<file path="src/rtl/pipeline_hazard_ctrl.sv">
// rtl/pipeline_hazard_ctrl.sv - pipeline forwarding, hazard stall/flush and data-memory wait control (optional STALL_CNT_EN stall counter)
module pipeline_hazard_ctrl #(
  parameter int unsigned MEM_TIMEOUT = 15
) (
  input  logic       i_clk,
  input  logic       i_reset,
  input  logic [4:0] i_rsD,
  input  logic [4:0] i_rtD,
  input  logic [4:0] i_rsE,
  input  logic [4:0] i_rtE,
  input  logic [4:0] i_writeregE,
  input  logic [4:0] i_writeregM,
  input  logic [4:0] i_writeregW,
  input  logic       i_regwriteE,
  input  logic       i_regwriteM,
  input  logic       i_regwriteW,
  input  logic       i_memtoregE,
  input  logic       i_memtoregM,
  input  logic       i_branchD,
  input  logic       i_memreqM,
  input  logic       i_memreadyM,
  output logic       o_stallF,
  output logic       o_stallD,
  output logic       o_stallE,
  output logic       o_stallM,
  output logic       o_flushE,
  output logic       o_flushW,
  output logic [1:0] o_forwardAE,
  output logic [1:0] o_forwardBE,
  output logic       o_forwardAD,
  output logic       o_forwardBD,
  output logic       o_memerr
`ifdef STALL_CNT_EN
  ,
  output logic [31:0] o_stallcnt
`endif
);

  // The transition to ERROR happens on the MEM_TIMEOUT-th consecutive MEMWAIT cycle.
  localparam logic [7:0] TIMEOUT_LAST = 8'(MEM_TIMEOUT - 1);

  typedef enum logic [1:0] {S_RUN, S_MEMWAIT, S_ERROR} state_t;

  state_t     r_state;
  state_t     w_next;
  logic [7:0] r_wait_cnt;
  logic       r_memerr;
  logic       w_memstall;
  logic       w_lwstall;
  logic       w_branchstall;
  logic       w_hazard;

  // E-stage operand source: M result beats W result; register 0 never forwards.
  function automatic logic [1:0] fwd_e(input logic [4:0] src, input logic [4:0] wr_m,
                                       input logic rw_m, input logic [4:0] wr_w,
                                       input logic rw_w);
    if (src != 5'd0 && rw_m && src == wr_m)      return 2'b10;
    else if (src != 5'd0 && rw_w && src == wr_w) return 2'b01;
    else                                         return 2'b00;
  endfunction

  // Memory-wait state register.
  always_ff @(posedge i_clk or posedge i_reset) begin
    if (i_reset) r_state <= S_RUN;
    else         r_state <= w_next;
  end

  // Wait counter: cleared on MEMWAIT entry, counts MEMWAIT cycles.
  always_ff @(posedge i_clk or posedge i_reset) begin
    if (i_reset)                                      r_wait_cnt <= 8'd0;
    else if (r_state == S_RUN && w_next == S_MEMWAIT) r_wait_cnt <= 8'd0;
    else if (r_state == S_MEMWAIT)                    r_wait_cnt <= r_wait_cnt + 8'd1;
  end

  // Sticky error flag, set together with ERROR entry.
  always_ff @(posedge i_clk or posedge i_reset) begin
    if (i_reset)                r_memerr <= 1'b0;
    else if (w_next == S_ERROR) r_memerr <= 1'b1;
  end

  // Next state and memory stall; ready always wins over the timeout.
  always_comb begin
    w_next     = r_state;
    w_memstall = 1'b0;
    case (r_state)
      S_RUN: begin
        if (i_memreqM && !i_memreadyM) begin
          w_next     = S_MEMWAIT;
          w_memstall = 1'b1;
        end
      end
      S_MEMWAIT: begin
        w_memstall = !i_memreadyM;
        if (i_memreadyM)                     w_next = S_RUN;
        else if (r_wait_cnt == TIMEOUT_LAST) w_next = S_ERROR;
      end
      S_ERROR: begin
        w_memstall = 1'b1;
      end
      default: begin
        w_next = S_RUN;
      end
    endcase
  end

  // Load-use and branch-compare data hazards.
  always_comb begin
    w_lwstall     = i_memtoregE && (i_rtE == i_rsD || i_rtE == i_rtD);
    w_branchstall = i_branchD &&
                    ((i_regwriteE && (i_writeregE == i_rsD || i_writeregE == i_rtD)) ||
                     (i_memtoregM && (i_writeregM == i_rsD || i_writeregM == i_rtD)));
    w_hazard      = w_lwstall || w_branchstall;
  end

  // Stall/flush/forward outputs; a memory stall freezes everything and drains W.
  always_comb begin
    o_stallF    = 1'b0;
    o_stallD    = 1'b0;
    o_stallE    = 1'b0;
    o_stallM    = 1'b0;
    o_flushE    = 1'b0;
    o_flushW    = 1'b0;
    o_forwardAE = 2'b00;
    o_forwardBE = 2'b00;
    o_forwardAD = 1'b0;
    o_forwardBD = 1'b0;
    if (!i_reset) begin
      if (w_memstall) begin
        o_stallF = 1'b1;
        o_stallD = 1'b1;
        o_stallE = 1'b1;
        o_stallM = 1'b1;
        o_flushW = 1'b1;
      end else begin
        o_stallF = w_hazard;
        o_stallD = w_hazard;
        o_flushE = w_hazard;
      end
      o_forwardAE = fwd_e(i_rsE, i_writeregM, i_regwriteM, i_writeregW, i_regwriteW);
      o_forwardBE = fwd_e(i_rtE, i_writeregM, i_regwriteM, i_writeregW, i_regwriteW);
      o_forwardAD = (i_rsD != 5'd0) && i_regwriteM && (i_rsD == i_writeregM);
      o_forwardBD = (i_rtD != 5'd0) && i_regwriteM && (i_rtD == i_writeregM);
    end
  end

  assign o_memerr = r_memerr;

`ifdef STALL_CNT_EN
  logic [31:0] r_stallcnt;

  // Saturating count of fetch-stalled cycles.
  always_ff @(posedge i_clk or posedge i_reset) begin
    if (i_reset)                              r_stallcnt <= 32'd0;
    else if (o_stallF && r_stallcnt != '1)    r_stallcnt <= r_stallcnt + 32'd1;
  end

  assign o_stallcnt = r_stallcnt;
`endif

endmodule
</file>
<file path="config.mk">
export PLATFORM = ihp-sg13g2
export DESIGN_NAME = pipeline_hazard_ctrl
export DESIGN_NICKNAME = d
export VERILOG_FILES = /design/src/rtl/pipeline_hazard_ctrl.sv
export SDC_FILE = /design/constraint.sdc
export NUM_CORES = 1
export LEC_CHECK = 0
export BUFFER_PORTS_ARGS = -buffer_cell sg13g2_buf_2
export CAP_MARGIN = 20
export CORE_MARGIN = 24
export CORE_UTILIZATION = 46
export DETAILED_ROUTE_END_ITERATION = 10
export GPL_ROUTABILITY_DRIVEN = 0
export PLACE_DENSITY = 0.89
export SYNTH_ARGS = -nofsm -noshare
export SYNTH_HDL_FRONTEND = slang
export SYNTH_SLANG_ARGS = --single-unit
</file>
<file path="constraint.sdc">
create_clock -name i_clk -period 1.3 [get_ports i_clk]
set_clock_uncertainty 0.1 [all_clocks]
set_input_delay 0.39 -clock i_clk [delete_from_list [all_inputs] [get_ports i_clk]]
set_output_delay 0.39 -clock i_clk [all_outputs]
set_load 0.02 [all_outputs]
</file>
<file path="ihp-sg13g2_excerpts/config.mk">
# Excerpt of ihp-sg13g2/config.mk
# A value set with ?= is a default, which the design's own settings replace.
export DONT_USE_CELLS += \
sg13g2_lgcp_1 \
sg13g2_sighold \
sg13g2_slgcp_1 \
sg13g2_dfrbp_2
export IO_PLACER_V ?= Metal2
export IO_PLACER_H ?= Metal3
export MIN_ROUTING_LAYER    ?= Metal2
export MAX_ROUTING_LAYER    ?= Metal5
</file>
<file path="ihp-sg13g2_excerpts/tech.lef">
# Excerpt of ihp-sg13g2/lef/sg13g2_tech.lef
LAYER Metal1
  TYPE ROUTING ;
  DIRECTION HORIZONTAL ;
  PITCH 0.42 ;
  WIDTH 0.16 ;
END Metal1
LAYER Metal2
  TYPE ROUTING ;
  DIRECTION VERTICAL ;
  PITCH 0.48 ;
  WIDTH 0.20 ;
END Metal2
LAYER Metal3
  TYPE ROUTING ;
  DIRECTION HORIZONTAL ;
  PITCH 0.42 ;
  WIDTH 0.20 ;
END Metal3
LAYER Metal4
  TYPE ROUTING ;
  DIRECTION VERTICAL ;
  PITCH 0.48 ;
  WIDTH 0.20 ;
END Metal4
LAYER Metal5
  TYPE ROUTING ;
  DIRECTION HORIZONTAL ;
  PITCH 0.42 ;
  WIDTH 0.20 ;
END Metal5
# Excerpt of ihp-sg13g2/lef/sg13g2_stdcell.lef
SITE CoreSite
  CLASS CORE ;
  SIZE 0.48 BY 3.78 ;
END CoreSite
</file>
<file path="ihp-sg13g2_excerpts/setRC.tcl">
# Excerpt of ihp-sg13g2/setRC.tcl
# kohm/um and pF/um, for estimates until the routed wires are extracted.
set_layer_rc -layer Metal2 -resistance 2.53519E-03 -capacitance 1.69121E-04
set_layer_rc -layer Metal3 -resistance 1.54329E-03 -capacitance 1.82832E-04
set_layer_rc -layer Metal4 -resistance 6.31424E-04 -capacitance 1.66454E-04
set_layer_rc -layer Metal5 -resistance 6.84051E-04 -capacitance 8.57431E-05
set_wire_rc -signal -resistance 2.07259E-03 -capacitance 1.73072E-04
set_wire_rc -clock -resistance 2.48603E-03 -capacitance 1.44812E-04
</file>
<file path="ihp-sg13g2_excerpts/cells.lib">
/* An excerpt, not the whole library; the values are those that the flow read. It holds, for a
   selection of cell families, the type with the most total area after synthesis of run 1. It also
   covers part of the worst setup path after synthesis of run 1. Some of that path's arcs have their
   delay table, with only the index points near the path's slews and loads. Where several tables fit
   an arc's edges, the slowest sets its delay; tables that set no delay on this path are left out.
   Further tables are examples, with their first few index points only. Everything else is left out.
   */
/* ihp-sg13g2/lib/sg13g2_stdcell_typ_1p20V_25C.lib */
library (sg13g2_stdcell_typ_1p20V_25C) {
  delay_model : table_lookup;
  capacitive_load_unit (1,pf);
  leakage_power_unit : "1pW";
  time_unit : "1ns";
  voltage_unit : "1V";
  nom_temperature : 25;
  nom_voltage : 1.2;
  operating_conditions (sg13g2_stdcell_typ_1p20V_25C) {
    process : 1;
    temperature : 25;
    voltage : 1.2;
  }
  lu_table_template (TIMING_DELAY_7x7ds1) {
    variable_1 : input_net_transition;
    variable_2 : total_output_net_capacitance;
  }
  power_lut_template (passive_POWER_7x1ds1) {
    variable_1 : input_transition_time;
  }
  cell (sg13g2_buf_1) {
    area : 7.2576;
    pin (X) {
      direction : "output";
      function : "A";
      timing () {
        related_pin : "A";
        timing_sense : positive_unate;
        timing_type : combinational;
        cell_fall (TIMING_DELAY_7x7ds1) {
          index_1 ("0.174, 0.3294, 0.6408");
          index_2 ("0.001, 0.0234");
          values ( \
            "0.105421, 0.163464", \
            "0.132725, 0.194589", \
            "0.16867, 0.237272" \
          );
        }
      }
    }
    pin (A) {
      direction : "input";
      capacitance : 0.00226339;
      rise_capacitance : 0.00229273;
      fall_capacitance : 0.00223405;
    }
  }
  cell (sg13g2_dfrbpq_1) {
    area : 48.9888;
    cell_leakage_power : 510.516;
    pin (Q) {
      direction : "output";
      function : "IQ";
    }
    pin (CLK) {
      direction : "input";
      capacitance : 0.00276968;
      rise_capacitance : 0.00296935;
      fall_capacitance : 0.00253673;
      internal_power () {
        rise_power (passive_POWER_7x1ds1) {
          index_1 ("0.0186, 0.0966, 0.174");
          values ( \
            "0.0110468, 0.0106605, 0.0106869" \
          );
        }
      }
    }
    pin (D) {
      direction : "input";
      capacitance : 0.00141962;
      rise_capacitance : 0.00140953;
      fall_capacitance : 0.00142972;
    }
    pin (RESET_B) {
      direction : "input";
      capacitance : 0.00508666;
      rise_capacitance : 0.00509659;
      fall_capacitance : 0.00507838;
    }
    ff (IQ,IQN) {
      clear : "RESET_B'";
      clocked_on : "CLK";
      next_state : "D";
    }
  }
  cell (sg13g2_nand3_1) {
    area : 9.072;
    pin (Y) {
      direction : "output";
      function : "!(A*B*C)";
      timing () {
        related_pin : "A";
        timing_sense : negative_unate;
        timing_type : combinational;
        cell_fall (TIMING_DELAY_7x7ds1) {
          index_1 ("0.0186, 0.0966");
          index_2 ("0.001, 0.0234, 0.039");
          values ( \
            "0.0439296, 0.180243, 0.273306", \
            "0.0694206, 0.217081, 0.310674" \
          );
        }
      }
    }
    pin (A) {
      direction : "input";
      capacitance : 0.00287977;
      rise_capacitance : 0.00291574;
      fall_capacitance : 0.0028438;
    }
    pin (B) {
      direction : "input";
      capacitance : 0.00300949;
      rise_capacitance : 0.00311491;
      fall_capacitance : 0.00290407;
    }
    pin (C) {
      direction : "input";
      capacitance : 0.00297917;
      rise_capacitance : 0.00310025;
      fall_capacitance : 0.00285809;
    }
  }
  cell (sg13g2_nor3_1) {
    area : 9.072;
    pin (Y) {
      direction : "output";
      function : "!(A+B+C)";
      timing () {
        related_pin : "B";
        timing_sense : negative_unate;
        timing_type : combinational;
        cell_fall (TIMING_DELAY_7x7ds1) {
          index_1 ("0.0186, 0.0966");
          index_2 ("0.001, 0.0234");
          values ( \
            "0.0273602, 0.0768107", \
            "0.0555303, 0.123415" \
          );
        }
      }
    }
    pin (A) {
      direction : "input";
      capacitance : 0.00301098;
      rise_capacitance : 0.00297013;
      fall_capacitance : 0.00305182;
    }
    pin (B) {
      direction : "input";
      capacitance : 0.00302226;
      rise_capacitance : 0.00301265;
      fall_capacitance : 0.00303188;
    }
    pin (C) {
      direction : "input";
      capacitance : 0.00289876;
      rise_capacitance : 0.00297618;
      fall_capacitance : 0.00282134;
    }
  }
  cell (sg13g2_nor4_1) {
    area : 10.8864;
    cell_leakage_power : 99.7618;
    pin (Y) {
      direction : "output";
      function : "!(A+B+C+D)";
    }
    pin (A) {
      direction : "input";
      capacitance : 0.00298675;
      rise_capacitance : 0.0029524;
      fall_capacitance : 0.00302109;
    }
    pin (B) {
      direction : "input";
      capacitance : 0.003003;
      rise_capacitance : 0.00299387;
      fall_capacitance : 0.00301212;
    }
    pin (C) {
      direction : "input";
      capacitance : 0.00297233;
      rise_capacitance : 0.00298617;
      fall_capacitance : 0.00295848;
    }
    pin (D) {
      direction : "input";
      capacitance : 0.00283259;
      rise_capacitance : 0.00292446;
      fall_capacitance : 0.00274073;
    }
  }
  cell (sg13g2_xor2_1) {
    area : 14.5152;
    cell_leakage_power : 184.817;
    pin (X) {
      direction : "output";
      function : "(A^B)";
      timing () {
        related_pin : "B";
        timing_sense : positive_unate;
        timing_type : combinational;
        when : "!A";
        cell_rise (TIMING_DELAY_7x7ds1) {
          index_1 ("0.0186, 0.0966");
          index_2 ("0.001, 0.0234, 0.039");
          values ( \
            "0.0748588, 0.203347, 0.292217", \
            "0.106176, 0.236836, 0.326459" \
          );
        }
      }
    }
    pin (A) {
      direction : "input";
      capacitance : 0.00574527;
      rise_capacitance : 0.00581365;
      fall_capacitance : 0.00567688;
    }
    pin (B) {
      direction : "input";
      capacitance : 0.00513561;
      rise_capacitance : 0.00521677;
      fall_capacitance : 0.00505445;
    }
  }
}
</file>
# After elaboration in Yosys (flattened, before gate mapping)
# Cells that the tools add are included.
[totals]
reg_bits = 11
in_bits = 45
out_inout_bits = 13
[op_classes]
add_sub_neg = 1
eq_ne = 17
mux = 22
n_reduce_logical = 30
[op_table]
columns = ["op", "count"]
rows = [
  ["== test 5 bit", 12],
  ["nonzero test 5 bit", 4],
  ["logical AND 1 bit", 18],
  ["2-to-1 mux 8 bit", 2],
  ["2-to-1 mux 2 bit", 7],
  ["2-to-1 mux 1 bit", 11],
  ["adder 8 x 1 -> 8 bit (second input constant)", 1],
  ["== test 8 x 4 -> 1 bit (second input constant)", 1],
  ["one-hot mux 2 bit (3 select lines)", 1],
  ["logical OR 1 bit", 5],
  ["== test 2 x 1 -> 1 bit (second input constant)", 2],
  ["== test 2 bit (second input constant)", 2],
  ["one-hot mux 1 bit (3 select lines)", 1],
  ["zero test 2 bit", 1],
  ["nonzero test 2 bit", 1],
  ["zero test 1 bit", 1],
]

# Longest topological paths before layout
# Gate-level depths: netlist of run 1.
[depth]
ltp_word = 8
depth_mapped = 6
depth_no_buf = 5

# Worst setup path before layout of run 1
# No wires, ideal clock.
[synth_path]
kind = "in2out"
startpoint = "input port i_rsD[3]"
endpoint = "output port o_stallF"
arrival_time_ns = 1.083
required_time_ns = 0.810
setup_slack_ns = -0.273
path_stages = 6
cell_sequence = "xor2_1 -> nor3_1 -> a22oi_1 -> a21o_1 -> nand3_1 -> buf_1"
[synth_via]
elab_chain_len = 8
elab_cells_between_ends = 14
[synth_rtl]
columns = ["element", "line", "text"]
rows = [
  ["start, declared", "7", "input logic [4:0] i_rsD,"],
  ["== test 5 bit (on tied branches)", "110, 111", ""],
  ["logical OR 1 bit (on tied branches)", "110, 111", ""],
  ["logical AND 1 bit (on tied branches)", "110, 111", ""],
  ["logical OR 1 bit", "110", "((i_regwriteE && (i_writeregE == i_rsD || i_writeregE == i_rtD)) ||"],
  ["logical AND 1 bit", "109", "w_branchstall = i_branchD &&"],
  ["logical OR 1 bit *", "112", "w_hazard = w_lwstall || w_branchstall;"],
  ["2-to-1 mux 1 bit * (2 in a row)", "--", ""],
  ["end, declared", "22", "output logic o_stallF,"],
]
# Every way passes the cells marked *; elsewhere a longest branch is shown, timed or not.

# Worst setup path after layout of run 1
[layout_path]
startpoint = "input port i_rsD[3]"
endpoint = "output port o_stallD"
[layout_via]
elab_chain_len = 8
elab_cells_between_ends = 14
[layout_rtl]
columns = ["element", "line", "text"]
rows = [
  ["== test 5 bit (on tied branches)", "110, 111", ""],
  ["logical OR 1 bit (on tied branches)", "110, 111", ""],
  ["logical AND 1 bit (on tied branches)", "110, 111", ""],
  ["logical OR 1 bit", "110", ""],
  ["logical AND 1 bit", "109", ""],
  ["logical OR 1 bit *", "112", ""],
  ["2-to-1 mux 1 bit *", "128", "if (w_memstall) begin"],
  ["2-to-1 mux 1 bit *", "127", "if (!i_reset) begin"],
  ["end, declared", "23", "output logic o_stallD,"],
]
# Marked as above.

# The excerpt's cells in the synthesized netlist of run 1
[synth_cell_usage]
columns = ["cell_type", "count", "area_um2"]
rows = [
  ["dfrbpq_1", 11, 538.9],
  ["xor2_1", 29, 420.9],
  ["nor4_1", 11, 119.8],
  ["nor3_1", 11, 99.8],
  ["nand3_1", 8, 72.6],
  ["buf_1", 3, 21.8],
  ["other types (18)", 85, 905.3],
  ["all cells", 158, 2179.0],
]

# Slew, load and delay along the worst setup path after synthesis of run 1
# No wires, ideal clock.
[synth_launch]
kind = "in2out"
input_arrival_ns = 0.3900
[synth_path_arcs]
columns = ["cell_type", "pins", "edges", "in_slew_ns", "fanout", "load_pF", "cell_delay_ns"]
rows = [
  ["xor2_1", "B -> X", "rise -> rise", 0.0000, 2, 0.0060, 0.0959],
  ["nor3_1", "B -> Y", "rise -> fall", 0.0773, 1, 0.0030, 0.0544],
  ["a22oi_1", "A2 -> Y", "fall -> rise", 0.0336, 1, 0.0028, 0.0780],
  ["a21o_1", "A2 -> X", "rise -> rise", 0.0664, 2, 0.0059, 0.1205],
  ["nand3_1", "A -> Y", "rise -> fall", 0.0403, 2, 0.0222, 0.1832],
  ["buf_1", "A -> X", "fall -> fall", 0.2039, 1, 0.0200, 0.1605],
]
[synth_capture]
arrival_time_ns = 1.0825
required_time_ns = 0.8100
setup_slack_ns = -0.2725

==> results of run 1 <==
-- state kept, by name, indices dropped and copies added, names as in the netlist --
| register | count |
|---|---|
| r_state | 2 |
| r_wait_cnt | 8 |
| o_memerr | 1 |
-- kinds of logic (layout without fill, tap and decap cells) --
group | Yosys count | after routing
AO/OA/AOI/OAI | 14 | 14
buffers and inverters | 8 | 123
XOR/XNOR | 54 | 54
AND/OR/NAND/NOR | 71 | 71
flip-flops | 11 | 11
-- worst paths after layout --
path,start,to,slack [ns],cells after the start
setup / recovery,i_rsD[3],o_stallD,-0.55,7
max in group asynchronous,i_reset,r_wait_cnt[3],0.40,3
hold / removal,r_wait_cnt[3],r_wait_cnt[3],0.25,2
min in group asynchronous,i_reset,r_state[1],0.63,4
hold reg to reg,r_wait_cnt[3],r_wait_cnt[3],0.25,2
setup reg to reg,r_wait_cnt[1],r_wait_cnt[5],0.07,5
-- power by group --
| group | internal, mW | switching [mW] | total [mW] |
|---|---|---|---|
| Clock | 0.0487 | 0.0766 | 0.125 |
| Combinational | 0.290 | 0.245 | 0.535 |
| Sequential | 0.512 | 0.0435 | 0.556 |
| Total | 0.851 | 0.365 | 1.22 |
-- cell usage after synthesis --
master    count  area (µm²)
nand2_1       9        65.3
nor4_1       11         120
and3_1        1        12.7
a21oi_1       4        36.3
nand3b_1      1        12.7
nor2b_1       6        54.4
xor2_1       29         421
or2_1         2        18.1
nand2b_1      5        45.4
or3_1         2        25.4
and2_1        4        36.3
dfrbpq_1     11         539
nand2b_2      1        14.5
nand4_1       5        54.4
buf_1         3        21.8
a21o_1        1        12.7
a22oi_1       2        21.7
nand3_1       8        72.6
nor2_1        5        36.3
inv_1         5        27.2
xnor2_1      25         363
a21oi_2       1        14.5
nor3_1       11        99.8
o21ai_1       6        54.4
-- repair_timing --
item                                    in CTS  in global routing
resized for setup                           70                 14
pin swaps                                   40                 20
setup buffers                                8                  6
hold buffers                                 0                  0
hold endpoints to repair                     0                  0
endpoints found under the setup margin      12                 12
-- worst min-delay path, stage by stage (launching register included) --
cell and delay [ns]:
dfrbpq_1 0.22, nand2b_1 0.06, o21ai_1 0.04
-- area by class of cell --
type	count	area, µm²
timing repair buffer	114	1790
multi-input combinational	139	1770
sequential	11	539
fill	72	243
inverter	5	36.3
clock buffer	3	27.2
clock inverter	1	5.44
-- cells in the final DEF (no fill, tap or decap), types with 4 or more instances in the layout --
| master | n |
|---|---|
| buf_1 | 43 |
| nor3_1 | 4 |
| xnor2_1 | 25 |
| nand2_1 | 6 |
| xor2_1 | 29 |
| nor2b_1 | 4 |
| nand2b_1 | 5 |
| buf_8 | 22 |
| nor4_2 | 9 |
| nor2_1 | 4 |
| nand3_1 | 8 |
| nor3_2 | 7 |
| nand4_1 | 5 |
| dfrbpq_1 | 11 |
| buf_2 | 37 |
| buf_16 | 14 |
| o21ai_1 | 6 |
-- metrics by stage --
stage               utilization (%)  cells
floorplan                         -    158
global placement               70.5    258
detailed placement             70.5    258
CTS                            90.7    270
global route                   94.5    273
finish                         94.5    273
-- per-layer routing --
metal | routed length, µm | track usage, %
Metal5 | 22 | 0
Metal4 | 1800 | 1.12
Metal3 | 5160 | 16.1
Metal2 | 5050 | 27.1
==> metrics.txt, run 1 <==
final worst slack -0.551 ns; Crit path arrival time ~1.4 ns; fin crit share 142%; Final min period 1.85 ns; Chip Height ~120 µm; WP buf/inv 2; Net Count, Synth slightly above 200; fmax 0.540 GHz; Post-DP Area just over 0.003 mm²; Clk Latency, worst-skew pair between 0.15 and 0.2 ns; Final setup violation count 12; synthesis warning total 1; FP Rows 17; area growth from synthesis to layout 91.3%; Crit Path Class in2out; Top-Level Pins slightly below 60; Antenna Cells 0; Critical Path RT 0.81 ns; clock root buffer buf_2; initial core utilization 49.4%; syn_area_per_cell 13.8 µm²; Crit-path slowest cell a21o_1; failing checks setup timing; total negative setup slack -4.41 ns; Simple-Gate Fraction of Synth Area 30.6%; post-DR wirelength/cell roughly 44 µm; Die Area 0.0136 mm²; vias in the first global route 1880; HP Class reg2reg; fraction of layout cells with a size suffix above 1 38.1%; pins over their fanout limit 0; cells along the critical path buf_8 -> xor2_1 -> nor3_1 -> a22oi_1 -> a21o_1 -> nand3_1 -> buf_2; DRT Pass-1 Iters 4; Num Clock Sinks 11; DIE WIDTH between 100 and 150 µm; endpoint class of the critical path output pin; htree depth 1; nets@finish 319; first-pass GRT wire length roughly 16000 µm; WL final 12000 µm; mux cell area share after synthesis 0%; DRT iter0 DRCs around 230; Tot Pwr approximately 1.2 mW; post-detail-place hpwl 5620 µm; initial antenna violation count 0; max-capacitance violation count 0; startpoint type of the worst setup path input pin; LEAKAGE 79.7 nW; sequential share of the synthesized area between 20 and 25%; Mapped Area about 0.0022 mm²; post-route cell area 0.00417 mm²; largest family of logic cells by synthesized area XOR/XNOR gates; CTS tree done; critical path peak fanout 4; Final Max Tran Viols 0; clock transition at the registers of the reported paths 0.06 ns; tap cell count 0; pre-CTS WS -0.405 ns; RSZ-0062 raised after global routing yes; via/cell ratio 7.39; CTS max path bufs 2; relative slew slack between 90% and 100%; Top Family by Delay on Critical Path compound AO/OA/AOI/OAI gates; worst-margin pin slew 0.235 ns; synthesized flop and latch total 11; power per cell area 292 mW/mm²; All-Layer GR Usage a little over a tenth; final hold slack 0.248 ns; routed vias 2017; # port buffers 57; post-synthesis xor/xnor area fraction between 30% and 40%; CTS Buf Count 3; Distinct cells, synth 24; Final Hold Violating Endpoints 0; DRC 0; Final ANT Viol Nets 0; Compound-Gate Fraction of Synth Area 6.41%; critical path's largest stage delay 0.19 ns; Synth Instances 158; worst vdd ir 0.00273 V; largest net degree at the start of global routing 9; area of the core 0.00441 mm²; grt total ovfl 0; run status finished, violations left
Note: power is estimated with default switching activity, not from simulation.
==> run 2: changes to the inputs <==
ABC_CLOCK_PERIOD_IN_PS = 1300   (was unset)
CTS_BUF_LIST = sg13g2_buf_4 sg13g2_buf_8   (was unset)
==> metrics.txt, run 2 (synthesis gave the netlist of run 1 again) <==
run status finished, violations left; failing checks setup timing; fin crit share 133%; RR Endpoint r_wait_cnt[6]; Num Clock Sinks 11; post-route cell area approximately 0.0042 mm²; endpoint class of the critical path output pin; Clk Latency, worst-skew pair about 0.18 ns; Tot Pwr 1.28 mW; RSZ-0062 raised after global routing yes; DRT Pass-1 Iters 5; largest net degree at the start of global routing 9; fraction of layout cells with a size suffix above 1 roughly 38%; Crit path arrival time ~1.2 ns; CTS tree done; hold_sp o_memerr; fmax a little under 0.6 GHz; vias in the first global route about 1.9k; FP Rows 17; post-DR wirelength/cell 44.5 µm; max FFs per register 8; worst setup path start i_rtE[4]; grt total ovfl 0; tap cell count 0; area growth from synthesis to layout 94.9%; Antenna Cells 0; DIE WIDTH approximately 120 µm; Crit Path Class in2out; initial antenna violation count 0; Comb power frac 42.7%; net switching power 0.373 mW; Highest Signal Layer Metal5; pins over their fanout limit 0; commonest non-fill, non-tap cells in the layout 43 x buf_1, 32 x buf_2, 29 x xor2_1; worst vdd ir approximately 0.0025 V; Seq pwr share ~44%; Die Area 0.0136 mm²; Critical Path RT a little over 0.8 ns; startpoint type of the worst setup path input pin; clock transition at the registers of the reported paths 0.05 ns; via/cell ratio between 7 and 8; critical path peak fanout 4; HP Class reg2reg; Top reg by flops r_wait_cnt; # fillers 64; cell-internal power 0.904 mW; final worst slack -0.434 ns; final hold slack 0.222 ns; worst r2r src r_wait_cnt[1]; R2R cell count 5; Metal3 Routed Length 5260 µm; htree depth 1; Final Max Tran Viols 0; power per cell area 300 mW/mm²; Metal4 Wirelength 1770 µm; reg-to-reg slack, setup -0.04 ns; post-detail-place hpwl 5620 µm; Chip Height 117 µm; nets@finish 317; WL final 12100 µm; Final ANT Viol Nets 0; Final Hold Violating Endpoints 0; LEAKAGE 77.9 nW; All-Layer GR Usage approximately a tenth; Hold EP o_memerr; relative slew slack 90.0%; area of the core 0.00441 mm²; sw frac 29.2%; clock root buffer buf_4; fin util 96.3%; Post-DP Area approximately 0.0031 mm²; # port buffers 57; most common cell after layout, fill and taps aside buf_1; CTS Buf Count 3; initial core utilization 49.4%; Top-Level Pins 58; Metal2 Wirelength 4980 µm; DRC 0; Clk network pwr share 13.5%; worst-margin pin slew 0.251 ns; routed vias 1965; Final setup violation count 14; Hold Path Depth 1; max-capacitance violation count 0; Final min period 1.73 ns; DRT iter0 DRCs around 250; first-pass GRT wire length 15300 µm; CTS max path bufs 2
run 2: changes by cell type in the layout (fill, tap and decap cells not counted), sizes merged:
| cell | delta |
|---|---|
| buf | -2 |
run 2: timing repair:
| action | CTS | global route |
|---|---|---|
| setup buffers | 8 | 2 |
| cloned | 0 | 0 |
| endpoints found under the setup margin | 12 | 12 |
| pin swaps | 40 | 15 |
| hold buffers | 0 | 0 |
| gates resized for setup | 71 | 17 |
run 2: power groups by stage:
stage	sequential, mW	clock (mW)	combinational, mW
after floorplan	0.546	0	0.177
after global placement	0.552	0	0.308
after detailed placement	0.556	0	0.319
after CTS	0.550	0.162	0.439
after global routing	0.561	0.190	0.563
final	0.559	0.172	0.546
run 2: cell type report:
| type | instances | area [µm²] | share of cell area (%) |
|---|---|---|---|
| Sequential cell | 11 | 539 | 12.7 |
| Inverter | 5 | 43.5 | 1.03 |
| Multi-Input combinational cell | 139 | 1770 | 41.7 |
| Timing Repair Buffer | 112 | 1850 | 43.4 |
| Clock inverter | 1 | 5.44 | 0.128 |
| Clock buffer | 3 | 43.5 | 1.03 |
run 2: worst max path at each step:
| stage | end | slack [ns] | cells after the start |
|---|---|---|---|
| 6_report | o_stallD | -0.43 | 8 |
| 5_1_grt | o_stallD | -0.51 | 8 |
| 4_1_cts | o_stallD | -0.35 | 7 |
| 3_5_place_dp | o_flushE | -0.40 | 7 |
| 3_3_place_gp | o_flushE | -0.39 | 7 |
| 2_1_floorplan | o_stallF | -0.27 | 6 |
run 2: metrics by stage:
stage          setup WS (ns)  std cells  setup TNS [ns]
6_report              -0.434        271           -4.11
5_1_grt               -0.514        271           -4.65
4_1_cts               -0.350        270           -2.90
3_5_place_dp          -0.405        258           -3.75
3_3_place_gp          -0.392        258           -3.54
2_1_floorplan         -0.266        158           -1.29
run 2: worst max-delay path: stages:
cell and delay (ns):
buf_16 0.06, buf_1 0.09, xnor2_1 0.12, nand3_1 0.08, nor3_2 0.04, o21ai_1 0.17, nand3_1 0.14, buf_2 0.14
run 2: per-layer routing:
| metal | GRT usage [%] | vias to the layer above |
|---|---|---|
| Metal3 | 15.3 | 228 |
| Metal1 | - | 787 |
| Metal4 | 1.35 | 11 |
| Metal5 | 0 | - |
| Metal2 | 26.9 | 939 |
==> run 3: changes to the inputs <==
RECOVER_POWER = 100   (was unset)
==> metrics.txt, run 3 (synthesis gave the netlist of run 1 again) <==
failing checks setup timing; max-capacitance violation count 0; # port buffers 57; dpl cells 258; CTS tree done; reg-to-reg slack, setup -0.05 ns; Num Clock Sinks 11; clock transition at the registers of the reported paths roughly 0.050 ns; post-DR wirelength/cell 44.6 µm; post-route cell area ~0.0042 mm²; endpoint class of the critical path output pin; CTS max path bufs 2; # fillers 74; clock root buffer buf_4; worst-margin pin slew 0.251 ns; Top reg by flops r_wait_cnt; DRT Pass-1 Iters 4; worst r2r src r_wait_cnt[1]; Antenna Cells 0; DRC 0; initial core utilization 49.4%; Final Max Tran Viols 0; initial antenna violation count 0; WL final 12100 µm; All-Layer GR Usage between 10% and 20%; largest net degree at the start of global routing 9; final std cells w/o fill 271; Post-DP Area between 0.003 and 0.004 mm²; vias in the first global route 1862; Die Area 0.0136 mm²; most common cell after layout, fill and taps aside buf_1; FP Rows 17; RSZ-0062 raised after global routing yes; Chip Height 117 µm; routed vias between 1.5k and 2k; post-detail-place hpwl 5620 µm; relative slew slack 90.0%; Crit path arrival time around 1.2 ns; final worst slack -0.429 ns; pins over their fanout limit 0; RR Endpoint r_wait_cnt[6]; max FFs per register 8; CTS Buf Count 3; Crit Path Class in2out; Hold EP o_memerr; grt total ovfl 0; htree depth 1; commonest non-fill, non-tap cells in the layout 47 x buf_1, 30 x buf_2, 29 x xor2_1; LEAKAGE 78.9 nW; startpoint type of the worst setup path input pin; hold_sp o_memerr; area growth from synthesis to layout 91.9%; worst vdd ir 0.00250 V; Final Hold Violating Endpoints 0; pre-CTS WS -0.405 ns; Top-Level Pins between 50 and 60; Hold Path Depth 1; via/cell ratio 7.08; Clk Latency, worst-skew pair 0.18 ns; power per cell area about 300 mW/mm²; critical path peak fanout 4; Final min period between 1.5 and 2 ns; fraction of layout cells with a size suffix above 1 a little over a third; DIE WIDTH 117 µm; nets@finish 317; Critical Path RT 0.81 ns; DRT iter0 DRCs about 270; first-pass GRT wire length 15300 µm; tap cell count 0; Register Area 539 µm²; multi-input logic area 0.00177 mm²; R2R cell count 5; fmax 0.578 GHz; HP Class reg2reg; fin crit share 133%; area of the core 0.00441 mm²; Final ANT Viol Nets 0; Final setup violation count 16; run status finished, violations left
-- run 3: worst max path at each step --
stage               startpoint  endpoint  slack (ns)  cells after the start
global route          i_rtD[4]  o_stallD       -0.51                      8
finish                i_rtD[4]  o_flushE       -0.43                      8
floorplan             i_rsD[3]  o_stallF       -0.27                      6
detailed placement    i_rtD[0]  o_flushE       -0.40                      7
global placement      i_rtD[2]  o_flushE       -0.39                      7
CTS                   i_rtD[4]  o_stallD       -0.35                      7
-- run 3: area by class of cell --
type	count	share of cell area, %
clock buffer	3	1.04
multi-input combinational	139	42.2
inverter	5	0.998
timing repair buffer	112	42.7
clock inverter	1	0.130
sequential	11	12.9
-- run 3: power by group --
part           total (mW)  internal [mW]  switching, mW
clock               0.172         0.0874         0.0846
sequential          0.559          0.516         0.0433
combinational       0.537          0.292          0.245
-- run 3: repair_timing --
action | in CTS | in global routing
setup endpoints to repair | 12 | 12
hold endpoints to repair | 0 | 0
gates resized for setup | 71 | 17
hold buffers | 0 | 0
pin swaps | 40 | 15
setup buffers | 8 | 2
-- run 3: per-layer routing --
metal	global-route usage, %	vias to the layer above	routed length, µm
Metal1	-	784	-
Metal2	26.9	907	5020
Metal4	1.35	6	1780
Metal3	15.3	223	5280
Metal5	0	-	12
-- run 3: metrics by stage --
stage	power, mW	setup TNS, ns	hold slack [ns]	util [%]
final	1.27	-4.54	0.219	94.8
after global routing	1.30	-5.30	0.235	94.8
after floorplan	0.723	-1.29	0.188	-
after global placement	0.860	-3.54	0.201	70.5
after CTS	1.15	-2.90	0.220	91.1
after detailed placement	0.875	-3.75	0.203	70.5
-- run 3: worst max-delay path, stage by stage --
cell	delay, ns
buf_16	0.06
buf_16	0.07
xnor2_1	0.12
nand3_1	0.15
nor3_2	0.10
o21ai_1	0.14
a21oi_2	0.11
buf_8	0.09
